File: src/rtl/dcache_wb_buffer.sv
// Write-back buffer: queues dirty lines evicted by the data cache and drains them to memory
// over a req/ack handshake. A combinational lookup port exposes queued lines to the refill
// path. A write to a line that is queued but not yet in flight is merged into that entry.
module dcache_wb_buffer #(
    parameter int unsigned DEPTH  = 4,
    parameter int unsigned ADDR_W = 32,
    parameter int unsigned LINE_W = 128
) (
    input  logic              clk,
    input  logic              rst_n,
    input  logic              wb_req_i,
    input  logic [ADDR_W-1:0] wb_addr_i,
    input  logic [LINE_W-1:0] wb_data_i,
    output logic              wb_ack_o,
    input  logic [ADDR_W-1:0] lkup_addr_i,
    output logic              lkup_hit_o,
    output logic [LINE_W-1:0] lkup_data_o,
    output logic              mem_req_o,
    output logic [ADDR_W-1:0] mem_addr_o,
    output logic [LINE_W-1:0] mem_data_o,
    input  logic              mem_ack_i,
    output logic              empty_o,
    output logic              full_o
);
    localparam int unsigned PTR_W = $clog2(DEPTH);
    localparam int unsigned TAG_W = ADDR_W - 4;
    localparam logic [PTR_W:0] FULL_CNT = (PTR_W + 1)'(DEPTH);

    typedef enum logic {StIdle, StReq} state_e;

    state_e            state_q, state_d;
    logic [DEPTH-1:0]  valid_q;
    logic [TAG_W-1:0]  tag_q  [DEPTH];
    logic [LINE_W-1:0] data_q [DEPTH];
    logic [PTR_W-1:0]  head_q, tail_q;
    logic [PTR_W:0]    count_q;

    logic [TAG_W-1:0]  wb_tag, lk_tag;
    logic              coal_hit, lk_hit;
    logic [PTR_W-1:0]  coal_idx, lk_idx;
    logic              is_full, enq, pop, in_flight;
    logic              unused_addr_bits;

    assign wb_tag    = wb_addr_i[ADDR_W-1:4];
    assign lk_tag    = lkup_addr_i[ADDR_W-1:4];
    assign is_full   = (count_q == FULL_CNT);
    assign in_flight = (state_q == StReq);
    assign enq       = wb_req_i && !coal_hit && !is_full;
    assign pop       = in_flight && mem_ack_i;

    // Byte-offset bits are don't-care for a line address.
    assign unused_addr_bits = ^{wb_addr_i[3:0], lkup_addr_i[3:0]};

    // Merge target: any valid match except the head while it is being written to memory.
    always_comb begin
        coal_hit = 1'b0;
        coal_idx = '0;
        for (int unsigned i = 0; i < DEPTH; i++) begin
            if (valid_q[i] && (tag_q[i] == wb_tag) &&
                !(in_flight && (PTR_W'(i) == head_q))) begin
                coal_hit = 1'b1;
                coal_idx = PTR_W'(i);
            end
        end
    end

    // Lookup: a non-head match is always the younger copy, so it wins over the head.
    always_comb begin
        lk_hit = 1'b0;
        lk_idx = head_q;
        for (int unsigned i = 0; i < DEPTH; i++) begin
            if (valid_q[i] && (tag_q[i] == lk_tag) && (PTR_W'(i) != head_q)) begin
                lk_hit = 1'b1;
                lk_idx = PTR_W'(i);
            end
        end
        if (!lk_hit && valid_q[head_q] && (tag_q[head_q] == lk_tag)) begin
            lk_hit = 1'b1;
        end
    end

    // Drain FSM next state: one idle bubble between consecutive memory writes.
    always_comb begin
        state_d = state_q;
        case (state_q)
            StIdle:  if (count_q != '0) state_d = StReq;
            StReq:   if (mem_ack_i) state_d = StIdle;
            default: state_d = StIdle;
        endcase
    end

    // Drain FSM state register.
    always_ff @(posedge clk) begin
        if (!rst_n) state_q <= StIdle;
        else        state_q <= state_d;
    end

    // Entry storage, pointers and occupancy count.
    always_ff @(posedge clk) begin
        if (!rst_n) begin
            valid_q <= '0;
            head_q  <= '0;
            tail_q  <= '0;
            count_q <= '0;
            for (int unsigned i = 0; i < DEPTH; i++) begin
                tag_q[i]  <= '0;
                data_q[i] <= '0;
            end
        end else begin
            if (wb_req_i && coal_hit) begin
                data_q[coal_idx] <= wb_data_i;
            end
            if (enq) begin
                valid_q[tail_q] <= 1'b1;
                tag_q[tail_q]   <= wb_tag;
                data_q[tail_q]  <= wb_data_i;
                tail_q          <= tail_q + 1'b1;
            end
            if (pop) begin
                valid_q[head_q] <= 1'b0;
                head_q          <= head_q + 1'b1;
            end
            case ({enq, pop})
                2'b10:   count_q <= count_q + 1'b1;
                2'b01:   count_q <= count_q - 1'b1;
                default: count_q <= count_q;
            endcase
        end
    end

    // Outputs are forced to their idle values while reset is held.
    assign wb_ack_o    = rst_n && wb_req_i && (coal_hit || !is_full);
    assign lkup_hit_o  = rst_n && lk_hit;
    assign lkup_data_o = (rst_n && lk_hit) ? data_q[lk_idx] : '0;
    assign mem_req_o   = rst_n && in_flight;
    assign mem_addr_o  = rst_n ? {tag_q[head_q], 4'b0000} : '0;
    assign mem_data_o  = rst_n ? data_q[head_q] : '0;
    assign empty_o     = !rst_n || (count_q == '0);
    assign full_o      = rst_n && is_full;

endmodule

File: config.mk
export PLATFORM = asap7
export DESIGN_NAME = dcache_wb_buffer
export DESIGN_NICKNAME = d
export VERILOG_FILES = /design/src/rtl/dcache_wb_buffer.sv
export SDC_FILE = /design/constraint.sdc
export NUM_CORES = 2
export LEC_CHECK = 0
export BUFFER_PORTS_ARGS = -buffer_cell BUFx2_ASAP7_75t_R
export CAP_MARGIN = 30
export CORE_MARGIN = 1
export CORE_UTILIZATION = 60
export CORNER = TC
export CTS_CLUSTER_DIAMETER = 20
export CTS_CLUSTER_SIZE = 10
export DETAILED_ROUTE_END_ITERATION = 8
export GPL_TIMING_DRIVEN = 1
export PLACE_DENSITY = 0.83
export REMOVE_ABC_BUFFERS = 1
export SETUP_SLACK_MARGIN = 10.0
export SLEW_MARGIN = 10
export SYNTH_ARGS = -nofsm -noshare
export SYNTH_HDL_FRONTEND = slang
export SYNTH_SLANG_ARGS = --single-unit
File: constraint.sdc
# times in ps, capacitances in fF
create_clock -name clk -period 1519 [get_ports clk]
set_clock_uncertainty 20 [all_clocks]
set_input_delay 455.7 -clock clk [delete_from_list [all_inputs] [get_ports clk]]
set_output_delay 455.7 -clock clk [all_outputs]
set_load 1 [all_outputs]
==> impl_metrics.env <==
export IMPL_fillers=5277
export IMPL_cts_resized_gates=0
export IMPL_fin_ws_ps=64.2
export IMPL_die_height_um=34.0
export IMPL_cts_hold_fix_buffers=0
export IMPL_routabilityCongestion=0.689
export IMPL_period_needed_ps=1455
export IMPL_grt_max_degree=166
export IMPL_cp_arrival_ps=979
export IMPL_drc=0
export IMPL_wl_m3_um=8130
export IMPL_seq_area_um2=186
export IMPL_core_area_mm2=0.00102
export IMPL_dp_slack_ps=87.5
export IMPL_synthToLayoutAreaGrowth_pct=5.60
export IMPL_syn_inst=5233
export IMPL_gr_total_overflow=0
export IMPL_std_cell_rows=118
export IMPL_cts_root_buf="BUFx8"
export IMPL_track_usage_pct=17.3
export IMPL_place_hpwl_um=11100
export IMPL_synth_most_common_cell="INVx1"
export IMPL_use_m2_pct=38.4
export IMPL_route_m4_wl_um=3200
export IMPL_numCtsBuffers=73
export IMPL_crit_type="primary input to output port"
export IMPL_drt_iter0_markers=1615
export IMPL_fin_area_um2=647
export IMPL_vias_per_cell=8.93
export IMPL_worstMarginPinSlew_ps=466
export IMPL_end_kind="output port"
export IMPL_required_ps=1043
export IMPL_num_io_pins=489
export IMPL_dieWidth_um=34.0
export IMPL_final_cells=5636
export IMPL_ys_seq_area_share_pct=30.4
export IMPL_startpoint_type="primary input"
export IMPL_timing_fmax_ghz=0.687
export IMPL_hold_path_class="flip-flop to flip-flop"
export IMPL_grt_m3_usage_pct=34.3
export IMPL_holdPathStages=2
export IMPL_outcome="complete, but fails checks"
export IMPL_nNetsFinal=5527
export IMPL_cts_sinks=638
export IMPL_layout_worst_path_cycle_share_pct=95.8
export IMPL_ys_types=40
export IMPL_cts_buffer_depth=3
export IMPL_synth_top_cells_by_area="DFFHQNx1 30%, OA211x2 11%, NAND2x1 8.8%"
export IMPL_r2r_setup_slack_ps=761
export IMPL_placed_cell_area_um2=623
export IMPL_syn_area_um2=613
export IMPL_relSlewSlack_pct=-45.5
export IMPL_cp_startpoint="lkup_addr_i[19]"
export IMPL_finalHoldViolations=0
export IMPL_cts_setup_buffers=0
export IMPL_ys_ff_latch=638
export IMPL_ant_nets=0
export IMPL_fin_tns_setup_ps=0
export IMPL_grt_pass1_wl_um=25200
export IMPL_reg2regPathDepth=11
export IMPL_r2r_start="head_q[1]"
export IMPL_clk_pin_slew_ps=11
export IMPL_wl_m2_um=5140
export IMPL_r2r_end="data_q[2][46]"
export IMPL_multi_input_area_um2=355
export IMPL_rsz0062_at_grt="false"
export IMPL_dieArea_mm2=0.00115
export IMPL_grt_pass1_vias=44209
export IMPL_worstSkewPairLatency_ps=102
export IMPL_first_pass_iters=5
export IMPL_async_flop_share_pct=0
export IMPL_power_density_mw_per_mm2=2450
export IMPL_wl_per_cell_um=3.08
export IMPL_use_m4_pct=6.58
export IMPL_yosysWarnings=1
export IMPL_grt_busiest_layer="M2"
export IMPL_cts_htree_levels=3
export IMPL_hold_worst_slack_ps=49.3
export IMPL_p_leak_nw=659
export IMPL_setup_viol=0
export IMPL_crit_end="lkup_data_o[22]"
export IMPL_cap_violations=0
export IMPL_n_antenna_cell=0
export IMPL_synth_flop_cell="DFFHQNx1"
export IMPL_netlist_area_leader_share_pct=30.4
export IMPL_numPlacedInstances=5550
export IMPL_cts_tree="built"
export IMPL_drt_wl_total_um=17400
export IMPL_portBuffers=476
export IMPL_peakVddDrop_v=0.00138
export IMPL_synth_common_cells="660 x INVx1, 638 x DFFHQNx1, 616 x NAND2x1, 578 x OA211x2, 477 x BUFx2"
export IMPL_slew_viol_final=124
export IMPL_violations="slew limit"
export IMPL_syn_avg_cell_area_um2=0.117
export IMPL_critPathMaxFanout=72
export IMPL_drive_above_1_share_pct=40.7
export IMPL_synth_top_cell_by_area="DFFHQNx1"
export IMPL_initial_utilization_pct=60.2
export IMPL_num_vias=50348
-- cell usage in the layout (no fill, tap or decap), types with 130 or more instances in the layout --
| master | count |
|---|---|
| AO21x1 | 439 |
| AOI211x1 | 130 |
| AND3x1 | 325 |
| OA211x2 | 578 |
| BUFx2 | 481 |
| OA21x2 | 426 |
| AND2x2 | 299 |
| NAND2x1 | 616 |
| DFFHQNx1 | 636 |
| INVx1 | 659 |
-- layer usage --
layer	share of wire (%)	up-vias
M4	18	757
M3	47	5198
M1	-	18113
M2	30	26243
M7	0.11	-
M5	4.9	29
M6	0.26	8
-- area by class of cell --
class | count | area share [%]
Inverter | 660 | 4.47
Multi-Input combinational cell | 3401 | 54.9
Clock buffer | 81 | 3.55
Tie cell | 4 | 0.0270
Sequential cell | 638 | 28.8
Tap cell | 296 | 1.33
Clock inverter | 3 | 0.104
Timing Repair Buffer | 553 | 6.83
-- flip-flops by register name, indices dropped and copies added (netlist names), named ones only --
register and count:
valid_q 4, head_q 2, data_q 512, tag_q 112, tail_q 2, in_flight 1
count_q 3
-- cells by family (layout without fill, tap and decap cells) --
family	Yosys count	count (layout)	share of synthesized area, %
AO/OA/AOI/OAI	1795	1795	33.0
AND/OR/NAND/NOR	1468	1468	21.4
buffers and inverters	1193	1297	11.6
flip-flops	638	638	30.4
XOR/XNOR	138	138	3.62
other	1	4	0.00714
-- metrics by stage --
step	total power [mW]	utilization, %
CTS	1.58	63.6
detailed placement	1.06	61.3
floorplan	1.18	-
finish	1.59	63.6
global placement	1.06	61.2
global route	1.62	63.6
-- worst min-delay path by stage --
| stage | startpoint | end | slack (ps) |
|---|---|---|---|
| 2_1_floorplan | data_q[3][0] | data_q[3][0] | 47 |
| 3_3_place_gp | data_q[3][33] | data_q[3][33] | 49 |
| 3_5_place_dp | data_q[3][69] | data_q[3][69] | 49 |
| 4_1_cts | data_q[3][69] | data_q[3][69] | 49 |
| 5_1_grt | data_q[3][6] | data_q[3][6] | 50 |
| 6_report | data_q[3][63] | data_q[3][63] | 49 |
-- power by group --
part | internal, mW | switching, mW | leakage, nW | total, mW
registers | 0.576 | 0.0509 | 142 | 0.627
clock network | 0.318 | 0.206 | 36.6 | 0.524
logic | 0.193 | 0.241 | 480 | 0.434
-- worst max-delay path, cell delays in order --
cell     delay (ps)
BUFx2            33
XNOR2x2          42
OR4x1            36
OR5x1            50
OR5x1            46
NOR3x1           31
AO21x2           73
BUFx10           58
NAND2x1          18
OA211x2          42
OA21x2           25
BUFx2            19
No activity file was read; power rests on OpenSTA's default activity.
